$ cat src/rtl/regfile_dump.sv
// regfile_dump: walks register indices 0..NREGS-1 through a spare regfile
// read port and streams each {index, value} pair over a valid/ready port.
// The engine only reads the register file; it never writes it.
module regfile_dump #(
   parameter int NREGS = 32,
   parameter int AW    = 5,
   parameter int DW    = 32
) (
   input  logic          clk,
   input  logic          rst_n,
   input  logic          start,
   input  logic          abort,
   output logic          busy,
   output logic          done,
   output logic [AW-1:0] rf_ra,
   input  logic [DW-1:0] rf_rd,
   output logic          out_valid,
   input  logic          out_ready,
   output logic [AW-1:0] out_idx,
   output logic [DW-1:0] out_data
);

   typedef enum logic [1:0] {
      S_IDLE,
      S_READ,
      S_SEND,
      S_DONE
   } state_t;

   localparam logic [AW-1:0] LAST_IDX = AW'(NREGS - 1);

   state_t        state_q, state_d;
   logic [AW-1:0] idx_q, idx_d;
   logic [AW-1:0] rf_ra_q, rf_ra_d;
   logic [AW-1:0] out_idx_q, out_idx_d;
   logic [DW-1:0] out_data_q, out_data_d;
   logic          out_valid_q, out_valid_d;

   // Next-state and datapath: one read cycle then one send cycle per register.
   always_comb begin
      state_d     = state_q;
      idx_d       = idx_q;
      out_idx_d   = out_idx_q;
      out_data_d  = out_data_q;
      out_valid_d = out_valid_q;

      case (state_q)
         S_IDLE: begin
            if (start) begin
               idx_d   = '0;
               state_d = S_READ;
            end
         end
         S_READ: begin
            if (abort) begin
               out_valid_d = 1'b0;
               state_d     = S_IDLE;
            end else begin
               // rf_ra_q already equals idx_q, so rf_rd is this index's value.
               out_data_d  = rf_rd;
               out_idx_d   = idx_q;
               out_valid_d = 1'b1;
               state_d     = S_SEND;
            end
         end
         S_SEND: begin
            if (abort) begin
               // A pair handshaking in the same cycle is dropped as well.
               out_valid_d = 1'b0;
               state_d     = S_IDLE;
            end else if (out_ready) begin
               out_valid_d = 1'b0;
               if (idx_q == LAST_IDX) begin
                  state_d = S_DONE;
               end else begin
                  idx_d   = idx_q + AW'(1);
                  state_d = S_READ;
               end
            end
         end
         S_DONE: begin
            state_d = S_IDLE;
         end
         default: begin
            out_valid_d = 1'b0;
            state_d     = S_IDLE;
         end
      endcase

      // The read address tracks idx while a dump is active and parks at 0
      // otherwise, so the READ cycle always sees a settled address.
      if ((state_d == S_READ) || (state_d == S_SEND)) begin
         rf_ra_d = idx_d;
      end else begin
         rf_ra_d = '0;
      end
   end

   // State and output registers with synchronous active-low reset.
   always_ff @(posedge clk) begin
      if (!rst_n) begin
         state_q     <= S_IDLE;
         idx_q       <= '0;
         rf_ra_q     <= '0;
         out_idx_q   <= '0;
         out_data_q  <= '0;
         out_valid_q <= 1'b0;
      end else begin
         state_q     <= state_d;
         idx_q       <= idx_d;
         rf_ra_q     <= rf_ra_d;
         out_idx_q   <= out_idx_d;
         out_data_q  <= out_data_d;
         out_valid_q <= out_valid_d;
      end
   end

   assign busy      = (state_q == S_READ) || (state_q == S_SEND);
   assign done      = (state_q == S_DONE);
   assign rf_ra     = rf_ra_q;
   assign out_valid = out_valid_q;
   assign out_idx   = out_idx_q;
   assign out_data  = out_data_q;

endmodule

$ cat config.mk
export PLATFORM = ihp-sg13g2
export DESIGN_NAME = regfile_dump
export DESIGN_NICKNAME = d
export VERILOG_FILES = /design/src/rtl/regfile_dump.sv
export SDC_FILE = /design/constraint.sdc
export NUM_CORES = 1
export LEC_CHECK = 0
export ABC_CLOCK_PERIOD_IN_PS = 1200
export BUFFER_PORTS_ARGS = -buffer_cell sg13g2_buf_2
export CAP_MARGIN = 20
export CELL_PAD_IN_SITES_DETAIL_PLACEMENT = 0
export CELL_PAD_IN_SITES_GLOBAL_PLACEMENT = 2
export CORE_UTILIZATION = 33
export CTS_BUF_LIST = sg13g2_buf_4 sg13g2_buf_8
export DETAILED_ROUTE_END_ITERATION = 10
export PLACE_DENSITY = 0.81
export SLEW_MARGIN = 30
export SYNTH_ARGS = -nofsm -noshare
export SYNTH_HDL_FRONTEND = slang
export SYNTH_SLANG_ARGS = --single-unit
export TNS_END_PERCENT = 10
$ cat constraint.sdc
create_clock -name clk -period 1.2 [get_ports clk]
set_clock_uncertainty 0.2 [all_clocks]
set_input_delay 0.06 -clock clk [delete_from_list [all_inputs] [get_ports clk]]
set_output_delay 0.06 -clock clk [all_outputs]
set_load 0.02 [all_outputs]
==> results.json, run 1 <==
{
  "cap_violations": 0,
  "synth_warnings": 1,
  "ys_seq_area_frac": 0.5903,
  "antenna_found_initial": 0,
  "layout_commonest_cell": "buf_2",
  "final_util": 0.5035,
  "clock_latency_ps": 230,
  "first_pass_iters": 4,
  "p_clk_frac": 0.200,
  "grt-ovfl-total": 0,
  "cp_slowest_stage_delay_ps": 220,
  "ant_nets": 0,
  "nFillCells": 751,
  "routedWlPerCell_um": 21.39,
  "worstMarginPinSlew_ps": 183.5,
  "syn_avg_cell_area_um2": 17.36,
  "wl_metal2_um": 5130,
  "outcome": "complete, but fails checks",
  "whs_ps": -1.227,
  "wl_metal4_um": 28,
  "grt_start_max_net_pins": 9,
  "dr_total_vias": 2143,
  "cts-htree-levels": 3,
  "setup_violations": 0,
  "grt.total_usage": 0.06027,
  "period_share": 0.9270,
  "core_mm2": 0.01226,
  "peakVddDrop_uv": 7972,
  "crit_required_ps": 1100,
  "yosysUniqueCellTypes": 27,
  "r2r_setup_slack_ps": 90,
  "final_cell_mix": "buf_2, tiehi, dfrbpq_1, a21oi_1, nand2_1",
  "synth_area_mm2": 0.004150,
  "synth_largest_area_cell": "dfrbpq_1",
  "initialDrtViolationCount": 107,
  "drc": 0,
  "p_seq_frac": 0.702,
  "relSlewSlack": 0.9268,
  "cp_cell_sequence": "nand2b_2 > nor2_2 > buf_1 > nand2_1 > a21oi_1",
  "critPathLaunchType": "flip-flop",
  "pre_cts_slack_ps": 25.91,
  "slew_viol_final": 0,
  "max_freq_ghz": 0.8989,
  "comb_power_share": 0.098,
  "start_util": 0.3385,
  "worst-path-buf-inv": 1,
  "cts_buffers": 9,
  "cp.arrival_ps": 1020,
  "synth_top_area_share": 0.5903,
  "power_leakage_nw": 409.3,
  "fin_crit_ps": 1112,
  "slowest_stage": "dfrbpq_2",
  "rows": 29,
  "clk_pin_slew_ps": 50,
  "p_per_area_mw_per_mm2": 532.4,
  "ys.flop_type": "dfrbpq_1",
  "multi_input_area_mm2": 0.001482,
  "path_delay_family": "simple AND/OR/NAND/NOR gates",
  "drv_fanout": 0,
  "ctsLongestPathBuffers": 2,
  "die_y_um": 147.1,
  "routabilityCongestion": 0.5097,
  "boundaryPins": 82,
  "layout-drive-gt1-share": 0.2551,
  "root_buffer": "buf_4",
  "cts_tree": "done",
  "synth_cells": 239,
  "min_path_type": "in -> reg",
  "wirelength_um": 9391,
  "worstSetupEndpointType": "flip-flop",
  "synth.area.top_cells": "dfrbpq_1, a21oi_1, o21ai_1, nand2_1, nor2_1",
  "cts_sinks": 50,
  "wl_metal3_um": 4232,
  "grt_pass1_wl_um": 14670,
  "crit_fanout": 8,
  "fin_ws_ps": 87.56,
  "num_tap_cells": 0,
  "portBuffers": 81,
  "dieArea_mm2": 0.02165,
  "grt_pass1_vias": 2327,
  "fin_tns_setup_ps": 0,
  "hpwlAfterDp_um": 7276,
  "p_switching_mw": 0.5364,
  "layout.nets": 472,
  "regArea_mm2": 0.002453,
  "chipWidth_um": 147.1,
  "violations": "hold timing",
  "p_int_mw": 2.749,
  "rsz0062_at_grt": "yes",
  "area_growth_pct": 48.75,
  "diodes": 0,
  "switching_share": 0.1632,
  "hold_viol_final": 1,
  "worstSetupPathType": "reg -> reg",
  "ys_ff_latch": 50,
  "vias_per_cell": 4.882
}
-- state kept, by name, summed over array words and instances (netlist names) --
name / cells
state_q: 2
out_idx: 5
out_data: 32
out_valid: 1
idx_q: 5
rf_ra: 5
-- area by class of cell --
type,instances,share of cell area
Clock buffer,9,0.02116
Clock inverter,6,0.005291
Inverter,5,0.004409
Multi-Input combinational cell,167,0.2402
Sequential cell,50,0.3974
Tie cell,50,0.05879
Timing Repair Buffer,152,0.2728
-- Yosys cell counts, types with 2 or more instances --
library cell	instances
nor2b_2	2
and3_1	2
nand2_1	41
buf_1	9
nand2b_1	3
nor2b_1	3
a21oi_1	45
nand4_1	2
buf_8	3
buf_4	3
nor2_1	10
o21ai_1	40
inv_1	5
xor2_1	2
nor3_1	2
and2_1	2
dfrbpq_1	50
nand3_1	6
-- timing repair --
| action | in CTS | in global routing |
|---|---|---|
| hold buffers | 35 | 1 |
| resized for setup | 0 | 7 |
| hold endpoints to repair | 44 | 1 |
| endpoints found under the setup margin | 1 | 44 |
| pin swaps | 1 | 5 |
| setup buffers | 1 | 1 |
-- logic make-up after synthesis --
| family | after synthesis | share of synthesized area |
|---|---|---|
| buffers and inverters | 21 | 0.05203 |
| other | 1 | 0.001749 |
| XOR/XNOR | 3 | 0.01049 |
| flip-flops | 50 | 0.5903 |
| AND/OR/NAND/NOR | 77 | 0.1539 |
| AO/OA/AOI/OAI | 87 | 0.1915 |
-- tightest hold or removal path, delay by kind of cell --
kind | cells | cell delay (ps)
buffers and inverters | 1 | 120
and+or+nand+nor | 2 | 130
AOI/OAI and AO/OA | 1 | 90
-- metrics by stage --
| stage | std cells | area [µm²] | power [mW] |
|---|---|---|---|
| after floorplan | 288 | 4505 | 2.467 |
| after global placement | 386 | 5392 | 2.584 |
| after detailed placement | 386 | 5392 | 2.586 |
| after CTS | 437 | 6134 | 3.319 |
| after global routing | 439 | 6173 | 3.412 |
| final | 439 | 6173 | 3.286 |
-- routing by layer --
metal   part of all wire  track usage
Metal5                 0            0
Metal3              0.45      0.09511
Metal4            0.0030            0
Metal2              0.55       0.1527
-- power by group through the flow --
stage / sequential [mW] / combinational, mW / clock (mW)
CTS: 2.30 / 0.319 / 0.695
floorplan: 2.36 / 0.110 / 0
detailed placement: 2.34 / 0.247 / 0
global placement: 2.34 / 0.246 / 0
finish: 2.31 / 0.321 / 0.657
global route: 2.31 / 0.353 / 0.754
-- worst paths after layout --
| path | start | cells after the start | endpoint |
|---|---|---|---|
| min reg2reg | out_data[21] | 2 | out_data[21] |
| max | state_q[1] | 5 | out_data[29] |
| max reg2reg | state_q[1] | 5 | out_data[29] |
| min | abort | 4 | state_q[0] |
Power figures use the tool's default switching activity.
==> run 2: changes to the inputs <==
Settings changed: CORE_MARGIN set to 24, CTS_BUF_LIST sg13g2_buf_4 sg13g2_buf_8 to sg13g2_buf_4.
==> run 2 against run 1 <==
The flow now finishes without violations. Fmax increased by 0.29%. Register-to-register slack hardly changed. Power rose by 0.33%. Sequential cell count stayed put. Final cell count up 0.68%. Sequential power about the same. First-iteration DRC count decreased by 10%. Global-route usage shrank 0.63 points. Sequential share of layout area decreased by 0.093 points. Clock-buffer cell count is the same. Combinational power barely moved. Critical endpoint is now busy. Largest cell class unchanged.
==> results.json, run 2 (synthesized netlist as in run 1, its figures left out) <==
{
  "first_pass_iters": 4,
  "wl_metal3_um": 4617,
  "place_area_mm2": 0.005358,
  "relSlewSlack": 0.9225,
  "fin_cells": 442,
  "nFillCells": 749,
  "power_leakage_nw": 409.8,
  "worstMarginPinSlew_ps": 194.3,
  "holdPathStages": 4,
  "cts_buffers": 9,
  "vias_per_cell": 4.826,
  "rows": 29,
  "drc": 0,
  "peakVddDrop_uv": 7261,
  "power.total_mw": 3.297,
  "cts_tree": "done",
  "num_tap_cells": 0,
  "worstReg2RegStart": "state_q[1]",
  "slowest_stage": "dfrbpq_2",
  "layout.nets": 475,
  "clk_pin_slew_ps": 50,
  "die_y_um": 160.1,
  "crit_required_ps": 940,
  "chipWidth_um": 160.1,
  "portBuffers": 81,
  "routedWlPerCell_um": 22.39,
  "cp.arrival_ps": 850,
  "initialDrtViolationCount": 96,
  "diodes": 0,
  "grtUsagemetal3": 0.08701,
  "grtUsagemetal2": 0.1342,
  "hpwlAfterDp_um": 7704,
  "cts-htree-levels": 3,
  "area_growth_pct": 49.10,
  "slew_viol_final": 0,
  "period_share": 0.9243,
  "start_util": 0.3385,
  "drv_fanout": 0,
  "worstSetupEndpointType": "output port",
  "outcome": "finished, final reports clean",
  "grt-ovfl-total": 0,
  "fin_crit_ps": 1109,
  "largest_reg_flops": 32,
  "layout_commonest_cell": "buf_2",
  "placedCellCount": 386,
  "cts_sinks": 50,
  "antenna_found_initial": 0,
  "root_buffer": "buf_4",
  "core_mm2": 0.01226,
  "cp_cell_sequence": "xor2_1 > buf_1 > buf_2",
  "min_path_type": "in -> reg",
  "ctsLongestPathBuffers": 2,
  "grt.busiest_layer": "Metal2",
  "grt_start_max_net_pins": 9,
  "r2r_end": "out_data[4]",
  "hold_viol_final": 0,
  "routabilityCongestion": 0.5257,
  "wl_metal4_um": 47,
  "wirelength_um": 9895,
  "boundaryPins": 82,
  "design_area_mm2": 0.006187,
  "grt_pass1_wl_um": 15600,
  "cp_slowest_stage_delay_ps": 230,
  "r2r_cells": 6,
  "clock_latency_ps": 230,
  "layout-drive-gt1-share": 0.2579,
  "worstSetupPathType": "reg -> out",
  "dieArea_mm2": 0.02564,
  "wl_metal2_um": 5230,
  "grt.total_usage": 0.05402,
  "grt_pass1_vias": 2368,
  "grt_use_metal4": 0,
  "worstHoldStart": "abort",
  "ant_nets": 0,
  "cap_violations": 0,
  "final_util": 0.5047,
  "dr_total_vias": 2133,
  "critPathLaunchType": "flip-flop",
  "final_cell_mix": "buf_2, tiehi, dfrbpq_1, a21oi_1, nand2_1",
  "hold_path_end": "out_data[27]",
  "p_per_area_mw_per_mm2": 532.9,
  "crit_fanout": 6,
  "setup_violations": 0,
  "r2r_setup_slack_ps": 90,
  "max_freq_ghz": 0.9015,
  "rsz0062_at_grt": "yes"
}
-- run 2: cell type report --
type,count,area (µm²),share of cell area
clock buffers,9,130.6,0.02111
clock inverters,6,32.66,0.005279
inverters,5,27.22,0.004399
multi-input cells,167,1482,0.2396
flip-flops and latches,50,2453,0.3965
tie cells,50,362.9,0.05865
repair buffers,155,1698,0.2745
-- run 2: per-layer routing --
| metal | up-vias | part of all wire |
|---|---|---|
| Metal4 | 0 | 0.0047 |
| Metal5 | - | 0 |
| Metal1 | 1204 | - |
| Metal2 | 915 | 0.53 |
| Metal3 | 14 | 0.47 |
-- run 2: worst max path at each step --
stage / start / cells past startpoint / slack (ps) / end
6_report: state_q[0] / 3 / 90 / busy
5_1_grt: state_q[0] / 3 / -10 / busy
4_1_cts: state_q[0] / 3 / 9 / busy
3_5_place_dp: state_q[1] / 5 / 10 / out_data[24]
3_3_place_gp: state_q[0] / 4 / 50 / state_q[1]
2_1_floorplan: state_q[0] / 4 / 80 / rf_ra[1]
-- run 2: where the power goes --
part,internal [mW],switching (mW)
sequential,2.29,0.0139
clock,0.292,0.375
combinational,0.166,0.157
-- run 2: critical path: cells and delay by family (launching register included) --
kind	cells	cell delay [ps]
flip-flops	1	230
buffers and inverters	2	210
XOR/XNOR	1	190
-- run 2: timing repair --
item / in CTS / in global routing
gates cloned: 0 / 0
hold buffers: 38 / 0
endpoints found under the hold margin: 45 / 0
pin swaps: 1 / 3
setup endpoints to repair: 2 / 45
resized for setup: 1 / 6
setup buffers: 0 / 3
-- run 2: through the flow --
stage	setup WS (ps)	TNS (ps)	hold slack [ps]
floorplan	81.21	0	-36.76
global placement	49.28	0	29.27
detailed placement	13.32	0	32.93
CTS	8.687	0	6.840
global route	-10.81	-10.95	12.95
finish	90.80	0	8.743
==> run 3: changes to the inputs <==
Settings changed: PLACE_DENSITY 0.81 to 0.93.
==> run 3 against run 2 <==
Setup slack worse by 38 ps. Largest power group unchanged. Critical path depth up 3. Sequential cell count unchanged. Global-route usage about the same. Clock-buffer cell count unchanged.
==> results.json, run 3 (synthesized netlist as in run 1, its figures left out) <==
{
  "final_cell_mix": "buf_2, tiehi, dfrbpq_1, a21oi_1, o21ai_1",
  "die_y_um": 160.1,
  "chipWidth_um": 160.1,
  "ant_nets": 0,
  "worstMarginPinSlew_ps": 194.4,
  "fin_crit_ps": 1147,
  "dr_total_vias": 2181,
  "outcome": "finished, final reports clean",
  "ctsLongestPathBuffers": 2,
  "relSlewSlack": 0.9225,
  "root_buffer": "buf_4",
  "layout-drive-gt1-share": 0.2686,
  "grt_pass1_wl_um": 15570,
  "cp.arrival_ps": 1060,
  "worstSetupPathType": "in -> reg",
  "multi_input_area_mm2": 0.001497,
  "crit_fanout": 8,
  "cts_tree": "done",
  "max_freq_ghz": 0.8716,
  "power.total_mw": 3.295,
  "clk_pin_slew_ps": 50,
  "clock_latency_ps": 230,
  "cap_violations": 0,
  "cts_buffers": 9,
  "routedWlPerCell_um": 22.28,
  "whs_ps": 110.4,
  "core_mm2": 0.01226,
  "critPathLaunchType": "primary input",
  "area_growth_pct": 50.02,
  "peakVddDrop_uv": 6782,
  "initialDrtViolationCount": 106,
  "boundaryPins": 82,
  "cts-htree-levels": 3,
  "grt_pass1_vias": 2351,
  "layout_commonest_cell": "buf_2",
  "grt.total_usage": 0.05409,
  "dieArea_mm2": 0.02564,
  "worstSetupEndpointType": "flip-flop",
  "regArea_mm2": 0.002453,
  "setup_violations": 0,
  "diodes": 0,
  "wirelength_um": 9872,
  "cts_sinks": 50,
  "power_leakage_nw": 411.9,
  "start_util": 0.3385,
  "crit_required_ps": 1110,
  "grt-ovfl-total": 0,
  "layout.nets": 476,
  "period_share": 0.9561,
  "num_tap_cells": 0,
  "routabilityCongestion": 0.5132,
  "antenna_found_initial": 0,
  "grt_start_max_net_pins": 9,
  "drc": 0,
  "min_path_type": "reg -> reg",
  "vias_per_cell": 4.923,
  "rsz0062_at_grt": "yes",
  "slew_viol_final": 0,
  "hold_viol_final": 0,
  "first_pass_iters": 4,
  "hpwlAfterDp_um": 7696,
  "p_per_area_mw_per_mm2": 529.3,
  "drv_fanout": 0,
  "nFillCells": 728,
  "portBuffers": 81,
  "rows": 29,
  "largest_reg_flops": 32
}
-- run 3: per-stage QoR --
step	setup slack [ps]	cells	cell area, µm²	setup TNS [ps]	utilization
final	52.67	443	6225	0	0.5078
after global routing	-6.095	443	6225	-7.430	0.5078
after CTS	5.858	435	6078	0	0.4958
after detailed placement	-19.44	384	5314	-78.23	0.4335
after global placement	31.18	384	5314	0	0.4335
after floorplan	81.21	288	4505	0	-
-- run 3: worst max-delay path, stage by stage --
cell and delay (ps):
dlygate4sd3_1 350, buf_2 120, buf_2 140, buf_1 190, o21ai_1 120, a21oi_1 80
-- run 3: layout make-up --
class / instances / area share
sequential: 50 / 0.3941
timing repair buffer: 156 / 0.2766
multi-input combinational: 167 / 0.2405
tie: 50 / 0.05829
clock buffer: 9 / 0.02099
clock inverter: 6 / 0.005246
inverter: 5 / 0.004372
-- run 3: metal layers --
| metal | routed length, µm | global-route usage | share of wire | vias to the layer above |
|---|---|---|---|---|
| Metal5 | 0 | 0 | 0 | - |
| Metal4 | 63 | 0 | 0.0064 | 0 |
| Metal3 | 4170 | 0.08026 | 0.42 | 19 |
| Metal2 | 5638 | 0.1433 | 0.57 | 958 |
| Metal1 | - | - | - | 1204 |
-- run 3: path summary, 6_finish.rpt --
path,depth (start not counted),start,slack (ps),to
worst max-delay path,6,abort,50,out_idx[1]
worst min-delay path,2,out_data[25],110,out_data[25]
worst max register to register,6,state_q[1],70,out_data[31]
worst min register to register,2,out_data[25],110,out_data[25]
-- run 3: repair_timing --
action / 4_1_cts / 5_1_grt
hold buffers: 36 / 0
setup buffers: 0 / 8
endpoints found under the hold margin: 45 / 0
pin swaps: 0 / 2
gates resized for setup: 5 / 15
setup endpoints to repair: 30 / 34
-- run 3: where the power goes --
| part | switching [mW] | internal (mW) | total, mW |
|---|---|---|---|
| clock network | 0.367 | 0.292 | 0.659 |
| logic | 0.159 | 0.168 | 0.327 |
| registers | 0.0145 | 2.29 | 2.31 |
